[src/rtl/tl_cmd_sequencer_pkg.sv]
`default_nettype none
// ============================================================================
// Module   : tl_cmd_sequencer_pkg
// Brief    : TL-UL widths, opcodes and sequencer types shared by the command
//            sequencer and its FIFO.
// Revision : 1.0 - initial release
// ============================================================================
package tl_cmd_sequencer_pkg;

  localparam int TL_ADDR_BITS   = 32;
  localparam int TL_SIZE_BITS   = 2;
  localparam int TL_SOURCE_BITS = 4;
  localparam int TL_DATA_BYTES  = 4;
  localparam int TL_DATA_BITS   = TL_DATA_BYTES * 8;

  localparam logic [1:0] TL_OP_GET        = 2'd0;
  localparam logic [1:0] TL_OP_PUTFULL    = 2'd1;
  localparam logic [1:0] TL_OP_PUTPARTIAL = 2'd2;
  localparam logic [1:0] TL_OP_RSV        = 2'd3;

  typedef enum logic [1:0] {
    TL_SEQ_IDLE  = 2'd0,
    TL_SEQ_ISSUE = 2'd1,
    TL_SEQ_WAIT  = 2'd2,
    TL_SEQ_RESP  = 2'd3
  } tl_seq_state_e;

  typedef struct packed {
    logic [1:0]                op;
    logic [TL_ADDR_BITS-1:0]   addr;
    logic [TL_SIZE_BITS-1:0]   size;
    logic [TL_SOURCE_BITS-1:0] source;
    logic [TL_DATA_BITS-1:0]   data;
    logic [TL_DATA_BYTES-1:0]  mask;
  } tl_seq_cmd_t;

  localparam int TL_SEQ_CMD_BITS = $bits(tl_seq_cmd_t);

  function automatic logic tl_op_is_put(input logic [1:0] op);
    return (op == TL_OP_PUTFULL) || (op == TL_OP_PUTPARTIAL);
  endfunction

endpackage
`default_nettype wire

[src/rtl/tl_seq_fifo.sv]
`default_nettype none
// ============================================================================
// Module   : tl_seq_fifo
// Brief    : Synchronous show-ahead FIFO holding queued sequencer commands.
// Revision : 1.0 - initial release
// ============================================================================
module tl_seq_fifo #(
  parameter int WIDTH = 8,
  parameter int DEPTH = 4
) (
  input  logic                     clk,
  input  logic                     rst_n,
  input  logic                     push,
  input  logic                     pop,
  input  logic [WIDTH-1:0]         din,
  output logic [WIDTH-1:0]         dout,
  output logic                     full,
  output logic                     empty,
  output logic [$clog2(DEPTH):0]   count
);

  localparam int PTR_W = $clog2(DEPTH);
  localparam int CNT_W = PTR_W + 1;

  logic [WIDTH-1:0] mem [DEPTH];
  logic [PTR_W-1:0] wr_ptr;
  logic [PTR_W-1:0] rd_ptr;
  logic             do_push;
  logic             do_pop;

  assign do_push = push && !full;
  assign do_pop  = pop && !empty;
  assign full    = (count == CNT_W'(DEPTH));
  assign empty   = (count == '0);
  assign dout    = mem[rd_ptr];

  // Storage needs no reset; only the pointers define valid contents.
  always_ff @(posedge clk) begin
    if (do_push) begin
      mem[wr_ptr] <= din;
    end
  end

  always_ff @(posedge clk or negedge rst_n) begin
    if (!rst_n) begin
      wr_ptr <= '0;
      rd_ptr <= '0;
      count  <= '0;
    end else begin
      if (do_push) begin
        wr_ptr <= wr_ptr + PTR_W'(1);
      end
      if (do_pop) begin
        rd_ptr <= rd_ptr + PTR_W'(1);
      end
      case ({do_push, do_pop})
        2'b10:   count <= count + CNT_W'(1);
        2'b01:   count <= count - CNT_W'(1);
        default: count <= count;
      endcase
    end
  end

endmodule
`default_nettype wire

[src/rtl/tl_cmd_sequencer.sv]
`default_nettype none
// ============================================================================
// Module   : tl_cmd_sequencer
// Brief    : Queues TL-UL commands and runs them one at a time through the L1
//            adapter. Optional WAIT watchdog enabled by TL_SEQ_TIMEOUT_EN.
// Revision : 1.0 - initial release
// ============================================================================
module tl_cmd_sequencer
  import tl_cmd_sequencer_pkg::*;
#(
  parameter int DEPTH          = 4,
  parameter int TIMEOUT_CYCLES = 256
) (
  input  logic                      clk,
  input  logic                      rst_n,
  input  logic                      cmd_valid,
  output logic                      cmd_ready,
  input  logic [1:0]                cmd_type,
  input  logic [TL_ADDR_BITS-1:0]   cmd_addr,
  input  logic [TL_SIZE_BITS-1:0]   cmd_size,
  input  logic [TL_SOURCE_BITS-1:0] cmd_source,
  input  logic [TL_DATA_BITS-1:0]   cmd_data,
  input  logic [TL_DATA_BYTES-1:0]  cmd_mask,
  output logic                      start_transaction,
  output logic [1:0]                transaction_type,
  output logic [TL_ADDR_BITS-1:0]   address,
  output logic [TL_SIZE_BITS-1:0]   size,
  output logic [TL_SOURCE_BITS-1:0] source,
  output logic [TL_DATA_BITS-1:0]   write_data,
  output logic [TL_DATA_BYTES-1:0]  write_mask,
  input  logic                      transaction_done,
  input  logic [TL_DATA_BITS-1:0]   read_data,
  output logic                      rsp_valid,
  input  logic                      rsp_ready,
  output logic [1:0]                rsp_type,
  output logic [TL_SOURCE_BITS-1:0] rsp_source,
  output logic [TL_DATA_BITS-1:0]   rsp_data,
  output logic                      rsp_error,
  output logic                      busy,
  output logic [$clog2(DEPTH):0]    fifo_count
);

  tl_seq_cmd_t                cmd_in;
  tl_seq_cmd_t                head;
  logic [TL_SEQ_CMD_BITS-1:0] fifo_dout;
  logic                       fifo_full;
  logic                       fifo_empty;
  logic                       fifo_pop;
  tl_seq_state_e              state;

`ifdef TL_SEQ_TIMEOUT_EN
  localparam int TMO_W = (TIMEOUT_CYCLES > 2) ? $clog2(TIMEOUT_CYCLES) : 1;
  logic [TMO_W-1:0] wait_timer;
`else
  logic [31:0] unused_timeout_cfg;
  assign unused_timeout_cfg = 32'(TIMEOUT_CYCLES);
`endif

  assign cmd_in    = {cmd_type, cmd_addr, cmd_size, cmd_source, cmd_data, cmd_mask};
  assign head      = fifo_dout;
  assign cmd_ready = !fifo_full;
  assign fifo_pop  = (state == TL_SEQ_IDLE) && !fifo_empty;
  assign busy      = (state != TL_SEQ_IDLE) || !fifo_empty;

  tl_seq_fifo #(
    .WIDTH (TL_SEQ_CMD_BITS),
    .DEPTH (DEPTH)
  ) u_fifo (
    .clk   (clk),
    .rst_n (rst_n),
    .push  (cmd_valid && !fifo_full),
    .pop   (fifo_pop),
    .din   (cmd_in),
    .dout  (fifo_dout),
    .full  (fifo_full),
    .empty (fifo_empty),
    .count (fifo_count)
  );

  always_ff @(posedge clk or negedge rst_n) begin
    if (!rst_n) begin
      state             <= TL_SEQ_IDLE;
      start_transaction <= 1'b0;
      transaction_type  <= '0;
      address           <= '0;
      size              <= '0;
      source            <= '0;
      write_data        <= '0;
      write_mask        <= '0;
      rsp_valid         <= 1'b0;
      rsp_type          <= '0;
      rsp_source        <= '0;
      rsp_data          <= '0;
      rsp_error         <= 1'b0;
`ifdef TL_SEQ_TIMEOUT_EN
      wait_timer        <= '0;
`endif
    end else begin
      start_transaction <= 1'b0;
      case (state)
        TL_SEQ_IDLE: begin
          if (!fifo_empty) begin
            transaction_type <= head.op;
            address          <= head.addr;
            size             <= head.size;
            source           <= head.source;
            write_data       <= head.data;
            write_mask       <= head.mask;
            rsp_type         <= head.op;
            rsp_source       <= head.source;
            rsp_data         <= '0;
            // Reserved opcodes never reach the adapter.
            if (head.op == TL_OP_RSV) begin
              rsp_error <= 1'b1;
              rsp_valid <= 1'b1;
              state     <= TL_SEQ_RESP;
            end else begin
              rsp_error         <= 1'b0;
              start_transaction <= 1'b1;
              state             <= TL_SEQ_ISSUE;
            end
          end
        end
        TL_SEQ_ISSUE: begin
`ifdef TL_SEQ_TIMEOUT_EN
          wait_timer <= '0;
`endif
          state <= TL_SEQ_WAIT;
        end
        TL_SEQ_WAIT: begin
          if (transaction_done) begin
            rsp_data  <= tl_op_is_put(transaction_type) ? '0 : read_data;
            rsp_valid <= 1'b1;
            state     <= TL_SEQ_RESP;
          end
`ifdef TL_SEQ_TIMEOUT_EN
          else if (wait_timer == TMO_W'(TIMEOUT_CYCLES - 1)) begin
            rsp_data  <= '0;
            rsp_error <= 1'b1;
            rsp_valid <= 1'b1;
            state     <= TL_SEQ_RESP;
          end else begin
            wait_timer <= wait_timer + TMO_W'(1);
          end
`endif
        end
        TL_SEQ_RESP: begin
          if (rsp_ready) begin
            rsp_valid <= 1'b0;
            state     <= TL_SEQ_IDLE;
          end
        end
        default: state <= TL_SEQ_IDLE;
      endcase
    end
  end

endmodule
`default_nettype wire

[config.mk]
export PLATFORM = ihp-sg13g2
export DESIGN_NAME = tl_cmd_sequencer
export DESIGN_NICKNAME = d
export VERILOG_FILES = /design/src/rtl/tl_cmd_sequencer_pkg.sv /design/src/rtl/tl_seq_fifo.sv /design/src/rtl/tl_cmd_sequencer.sv
export SDC_FILE = /design/constraint.sdc
export NUM_CORES = 1
export LEC_CHECK = 0
export BUFFER_PORTS_ARGS = -buffer_cell sg13g2_buf_2
export CAP_MARGIN = 20
export CORE_MARGIN = 24
export CORE_UTILIZATION = 62
export DETAILED_ROUTE_END_ITERATION = 8
export PLACE_DENSITY = 0.9
export SETUP_SLACK_MARGIN = 0.4
export SLEW_MARGIN = 20
export SYNTH_ARGS = -nofsm -noshare
export SYNTH_HDL_FRONTEND = slang
export SYNTH_HIERARCHICAL = 1
export SYNTH_SLANG_ARGS = --single-unit
[constraint.sdc]
create_clock -name clk -period 2.7 [get_ports clk]
set_clock_uncertainty 0.1 [all_clocks]
set_input_delay 0.54 -clock clk [delete_from_list [all_inputs] [get_ports clk]]
set_output_delay 0.54 -clock clk [all_outputs]
set_load 0.01 [all_outputs]
==> impl_metrics.py, run 1 <==
metrics = {
    "critical_path": {
        "crit_buf_inv": 3,
        "regToRegSetupSlack_ps": 670,
        "critical_path.endpoint_type": "primary output",
        "setup.worst_path.class": "flop to primary output",
        "worst_path_cell_chain": "buf_1 > nor3_1 > buf_1 > nand2_1 > buf_2",
        "critPathLaunchType": "flop",
        "timing.critical_path.mode_cell": "buf_1",
        "worst_path_dominant_cell_family": "buffers and inverters",
        "critical_path.max_fanout": 8,
        "critPathRequiredTime_ps": 2060,
        "critPathSlowestCell": "nor3_1",
        "worst_path_largest_cell_delay_ps": 320,
        "crit_arrival_ps": 1440,
    },
    "placed_design": {
        "detailedPlacementHpwl_um": 46500,
        "port-buffer-count": 234,
        "gp_congestion": 0.605,
        "dp.cells": 1710,
    },
    "timing": {
        "final_hold_viol_count": 0,
        "maxSlewHeadroom_pct": 82.9,
        "timing.final.crit_period_ps": 2080,
        "timing.final.crit_share_pct": 76.9,
        "timing_max_transition_violations_final": 0,
        "grt_setup_unrepaired": "no",
        "setup_total_negative_slack_ps": 0,
        "drv_fanout": 0,
        "max_slew.worst_pin.slew_ps": 430,
        "setup_viol": 0,
        "maxClockFrequency_ghz": 0.482,
    },
    "cts": {
        "cts_buffer_depth": 3,
        "h-tree-depth": 3,
        "path_clk_slew_ps": 30,
        "cts_setup_buffers": 0,
        "cts_tree": "done",
        "cts_buffers": 62,
        "source_to_sink_clock_delay_at_the_later_pin_of_the_worst_skew_pair_ps": 330,
        "root_buffer": "buf_8",
        "clock_sinks": 424,
    },
    "die": {
        "placement_rows": 61,
        "die_height_um": 282,
        "num_io_pins": 235,
        "core_area_um2": 53900,
        "initial_utilization_pct": 62.9,
        "die_x_um": 282,
        "die-area_um2": 79500,
        "tap-cell-count": 0,
    },
    "detailed_routing": {
        "drcViolationCount": 0,
        "route.vias.total": 10600,
        "wl_per_cell_um": 34.3,
        "drt_first_iter_violations": 504,
        "wl_um": 60900,
        "antenna_violating_nets_post_route": 0,
        "drt-pass1-iter-count": 4,
        "route.detailed.vias_per_inst": 5.98,
    },
    "synth": {
        "dominantRegCellSynth": "dfrbpq_1",
        "dominant_cell_by_count_in_the_synthesized_netlist": "dfrbpq_1",
        "count_of_different_cell_masters_after_synthesis": 31,
        "netlist.area_leader.share_pct": 61.2,
        "postSynthCellCount": 1124,
        "synthesis.area_um2": 33900,
        "ys_seq_area_share_pct": 61.2,
        "synth_common_cells": "dfrbpq_1 (424), mux2_1 (375), mux4_1 (76)",
        "synth.ff_latch_count": 424,
        "yosys_warnings": 4,
        "syn_avg_cell_area_um2": 30.2,
        "synth_top_cells_by_area": "dfrbpq_1 (61%), mux2_1 (20%), mux4_1 (8.5%)",
        "synthDominantAreaCellType": "dfrbpq_1",
    },
    "pwr": {
        "sequentialPowerShare_pct": 54.3,
        "power.share.clock_pct": 19.4,
        "irDropWorstVdd_uv": 6610,
        "switching_share_pct": 21.5,
        "p_leak_nw": 1210,
        "internal-power_w": 0.0201,
        "pwr_density_cell_nw_per_um2": 639,
        "pwr-share-comb_pct": 26.4,
        "net-switching-power_w": 0.00552,
    },
    "job": {
        "max_cap_violations": 0,
    },
    "global_route": {
        "grt_antenna_before_repair": 0,
        "first_global_vias": 11800,
        "global_route_wire_length_before_repair_um": 92100,
        "gr-usage-metal2_pct": 25.4,
        "grt_most_used_layer": "Metal2",
        "grt_util_metal3_pct": 15.0,
        "metal4_usage_pct": 0,
        "grt_start_max_net_pins": 9,
        "globalRoute.totalOverflow": 0,
        "globalRouteTotalUtil_pct": 9.84,
    },
    "finish": {
        "final_nets": 1887,
        "layout-area-overhead-vs-synth_pct": 18.4,
        "layout-drive-gt1-share_pct": 19.2,
        "final.fill_count": 1906,
        "antennaDiodeCount": 0,
        "final-instance-count-excl-fill": 1775,
    },
    "min_path": {
        "worst_hold_path_type": "flop to flop",
    },
    "status": {
        "status": "complete, no violations",
    },
}
## per-stage QoR
stage | cell area [µm²] | hold slack (ps) | power (W) | worst slack (ps) | utilization (%)
after floorplan | 36100 | 181 | 0.0191 | 1070 | -
final | 40200 | 206 | 0.0257 | 624 | 74.5
after CTS | 40200 | 209 | 0.0257 | 447 | 74.5
after detailed placement | 37400 | 203 | 0.0207 | 448 | 69.4
after global routing | 40200 | 216 | 0.0266 | 457 | 74.5
after global placement | 37400 | 197 | 0.0204 | 440 | 69.4
## layer usage
| metal | wire length, µm | share of wire [%] |
|---|---|---|
| Metal3 | 25900 | 43 |
| Metal5 | 0 | 0 |
| Metal2 | 34200 | 56 |
| Metal4 | 776 | 1.3 |
## cell families (layout without fill, tap and decap cells)
| kind of cell | after synthesis | count (layout) | synth area share, % |
|---|---|---|---|
| AND/OR/NAND/NOR | 69 | 69 | 1.84 |
| AO/OA/AOI/OAI | 44 | 44 | 1.56 |
| flip-flops | 424 | 424 | 61.2 |
| buffers and inverters | 122 | 470 | 6.10 |
| XOR/XNOR | 6 | 6 | 0.257 |
| multiplexers | 458 | 458 | 29.0 |
| other | 1 | 304 | 0.0214 |
## registers in the layout (all words and copies together), names as in the netlist
signal	cells
start_transaction	1
size	2
u_fifo/count	3
u_fifo/wr_ptr	2
rsp_source	4
rsp_valid	1
rsp_type	2
address	32
write_mask	4
u_fifo/mem	304
rsp_error	1
rsp_data	32
write_data	32
u_fifo/rd_ptr	2
state	2
## what timing repair did
item / CTS / global route
endpoints found under the setup margin: 0 / 21
hold buffers: 0 / 0
gates resized for setup: 0 / 1
## final cells by class
| type | instances | area [µm²] | share of cell area, % |
|---|---|---|---|
| Timing Repair Buffer | 368 | 3160 | 7.86 |
| Inverter | 37 | 201 | 0.501 |
| Tie cell | 304 | 2210 | 5.49 |
| Multi-Input combinational cell | 577 | 11100 | 27.6 |
| Sequential cell | 424 | 20800 | 51.7 |
| Clock buffer | 65 | 2750 | 6.85 |
## cells in the final DEF (no fill, tap or decap), types with 5 or more instances in the layout
cell	synthesis	final
buf_16	17	56
dfrbpq_1	424	424
inv_1	37	37
buf_1	13	106
tiehi	1	304
mux4_1	76	76
a21o_1	34	34
o21ai_1	5	5
mux2_1	375	375
buf_2	14	260
nor2_1	5	5
nor3_1	37	36
mux2_2	7	7
nand2_1	10	10
buf_8	31	9
## final timing paths
check	start	end	cells past startpoint
setup / recovery	u_fifo/count[2]$_DFFE_PN0P_	busy	5
hold / removal	rsp_data[20]$_DFFE_PN0P_	rsp_data[20]$_DFFE_PN0P_	1
setup reg to reg	u_fifo/count[1]$_DFFE_PN0P_	u_fifo/mem[3][34]$_DFFE_PP_	11
hold reg to reg	rsp_data[20]$_DFFE_PN0P_	rsp_data[20]$_DFFE_PN0P_	1
max in group asynchronous	rst_n	rsp_data[21]$_DFFE_PN0P_	4
min in group asynchronous	rst_n	write_data[4]$_DFFE_PN0P_	1
## power by group through the flow
stage | registers, W | clock network (W) | logic, W
after floorplan | 0.0137 | 0 | 0.00544
after global placement | 0.0138 | 0 | 0.00654
after detailed placement | 0.0140 | 0 | 0.00672
after CTS | 0.0139 | 0.00499 | 0.00680
after global routing | 0.0142 | 0.00520 | 0.00725
final | 0.0139 | 0.00497 | 0.00676
(Power assumes the default switching activity.)
==> inputs of run 2 (changes only) <==
Settings changed: CORE_UTILIZATION 62 to 52, PLACE_DENSITY 0.9 to 0.81.
Clock period 2.7 ns to 1.65 ns, I/O delays scaled along.
==> impl_metrics.py, run 2 (synthesized netlist as in run 1, its figures left out) <==
metrics = {
    "status": {
        "status": "complete, no violations",
    },
    "detailed_routing": {
        "wl_um": 62600,
        "wl_per_cell_um": 33.5,
        "drt-pass1-iter-count": 4,
        "route.vias.total": 10800,
        "drcViolationCount": 0,
        "drt_first_iter_violations": 431,
        "route.detailed.vias_per_inst": 5.79,
        "antenna_violating_nets_post_route": 0,
    },
    "pwr": {
        "p_leak_nw": 1680,
        "power.share.clock_pct": 18.2,
        "sequentialPowerShare_pct": 50.6,
        "pwr-share-comb_pct": 31.1,
        "net-switching-power_w": 0.00955,
        "report.power.total_w": 0.0449,
        "irDropWorstVdd_uv": 13800,
        "internal-power_w": 0.0354,
        "switching_share_pct": 21.3,
        "pwr_density_cell_nw_per_um2": 1010,
    },
    "global_route": {
        "grt_antenna_before_repair": 0,
        "grt_start_max_net_pins": 9,
        "first_global_vias": 12100,
        "global_route_wire_length_before_repair_um": 91600,
        "globalRouteTotalUtil_pct": 8.45,
        "globalRoute.totalOverflow": 0,
    },
    "die": {
        "die-area_um2": 92100,
        "tap-cell-count": 0,
        "die_x_um": 303,
        "initial_utilization_pct": 53.3,
        "num_io_pins": 235,
        "die_height_um": 303,
        "core_area_um2": 63700,
        "placement_rows": 66,
    },
    "timing": {
        "timing_max_transition_violations_final": 0,
        "final_hold_viol_count": 0,
        "drv_fanout": 0,
        "timing.final.crit_period_ps": 1490,
        "max_slew.worst_pin.slew_ps": 249,
        "grt_setup_unrepaired": "yes",
        "setup_total_negative_slack_ps": 0,
        "maxSlewHeadroom_pct": 90.1,
        "setup_viol": 0,
        "maxClockFrequency_ghz": 0.670,
        "timing.final.crit_share_pct": 90.5,
    },
    "job": {
        "max_cap_violations": 0,
    },
    "critical_path": {
        "critical_path.max_fanout": 8,
        "worst_path_cell_chain": "nor2_2 > nand2_2 > inv_2 > nor2b_2 > buf_1 > and4_2 > buf_8 > buf_16 > buf_16 > mux2_1",
        "worst_path_largest_cell_delay_ps": 260,
        "reg2reg_depth": 10,
        "timing.critical_path.mode_cell": "buf_16",
        "setup.worst_path.class": "flop to flop",
        "regToRegSetupSlack_ps": 160,
        "critPathLaunchType": "flop",
        "critPathRequiredTime_ps": 1760,
        "crit-reg2reg-launch": "u_fifo/count[1]$_DFFE_PN0P_",
        "critPathSlowestCell": "and4_2",
        "timing.rr.end": "u_fifo/mem[2][22]$_DFFE_PP_",
        "crit_arrival_ps": 1600,
        "critical_path.endpoint_type": "flop",
    },
    "finish": {
        "final_common_cell": "dfrbpq_1",
        "layout-area-overhead-vs-synth_pct": 30.5,
        "layout.cell_area.non_filler_um2": 44300,
        "utilization_pct": 69.5,
        "largest_reg_flops": 304,
        "reg_with_most_ffs": "u_fifo/mem",
        "antennaDiodeCount": 0,
        "final_nets": 1982,
        "layout_common_cells": "dfrbpq_1 (421), mux2_1 (375), tiehi (304), buf_2 (257), buf_16 (121)",
        "layout-drive-gt1-share_pct": 25.5,
        "final.fill_count": 2474,
    },
    "min_path": {
        "min-delay-start": "rsp_ready",
        "min_path_cells": 2,
        "worst_hold_path_type": "input port to flop",
        "worstHoldEndpoint": "state[0]$_DFFE_PN0P_",
    },
    "cts": {
        "path_clk_slew_ps": 30,
        "h-tree-depth": 3,
        "cts_buffer_depth": 3,
        "source_to_sink_clock_delay_at_the_later_pin_of_the_worst_skew_pair_ps": 340,
        "clock_sinks": 424,
        "cts_tree": "done",
        "root_buffer": "buf_8",
        "cts_buffers": 62,
    },
    "placed_design": {
        "gp_congestion": 0.585,
        "postPlaceCellArea_um2": 38100,
        "detailedPlacementHpwl_um": 45600,
        "port-buffer-count": 234,
    },
}
==> run 2: area by class of cell <==
cell class	count	area [µm²]	area share [%]
clock buffer	65	2750	6.21
inverter	37	205	0.463
multi-input combinational	577	11100	25.1
sequential	424	20800	46.9
tie	304	2210	4.98
timing repair buffer	463	7210	16.3
==> run 2: per-layer routing <==
layer / up-vias / routed length [µm] / GRT usage, %
Metal3: 103 / 28200 / 14.1
Metal4: 0 / 861 / 0.175
Metal2: 5017 / 33500 / 20.2
Metal1: 5714 / - / -
Metal5: - / 0 / 0
==> run 2: how the worst max path moves through the flow <==
stage	startpoint	endpoint	depth (start not counted)
final	u_fifo/count[1]$_DFFE_PN0P_	u_fifo/mem[2][22]$_DFFE_PP_	10
after global routing	u_fifo/count[1]$_DFFE_PN0P_	u_fifo/wr_ptr[1]$_DFFE_PN0P_	15
after CTS	u_fifo/count[1]$_DFFE_PN0P_	busy	4
after detailed placement	cmd_valid	u_fifo/mem[3][11]$_DFFE_PP_	8
after global placement	cmd_valid	u_fifo/mem[3][9]$_DFFE_PP_	8
after floorplan	u_fifo/count[0]$_DFFE_PN0P_	u_fifo/mem[1][35]$_DFFE_PP_	13
==> run 2: repair_timing <==
action | CTS | global route
resized for setup | 184 | 86
setup buffers | 49 | 22
pin swaps | 10 | 7
hold endpoints to repair | 0 | 0
hold buffers | 0 | 0
endpoints found under the setup margin | 411 | 417
==> run 2: per-stage QoR <==
step / setup WS, ps / hold slack [ps] / instances
finish: 157 / 70.6 / 1870
global placement: 46.7 / 193 / 1734
floorplan: 248 / 190 / 1427
CTS: 264 / 30.6 / 1848
global route: 103 / 31.6 / 1870
detailed placement: 21.4 / 201 / 1734
==> run 2: worst max-delay path, delay by kind of cell, from the launching register on <==
kind | cells | cell delay, ps
simple gates | 4 | 470
flops | 1 | 200
mux | 1 | 160
buf+inv | 5 | 450
==> run 2: power by group through the flow <==
stage / logic, W / registers [W] / clock network, W
after floorplan: 0.00906 / 0.0224 / 0
after global placement: 0.0111 / 0.0226 / 0
after detailed placement: 0.0114 / 0.0229 / 0
after CTS: 0.0130 / 0.0228 / 0.00822
after global routing: 0.0149 / 0.0232 / 0.00859
final: 0.0140 / 0.0228 / 0.00819
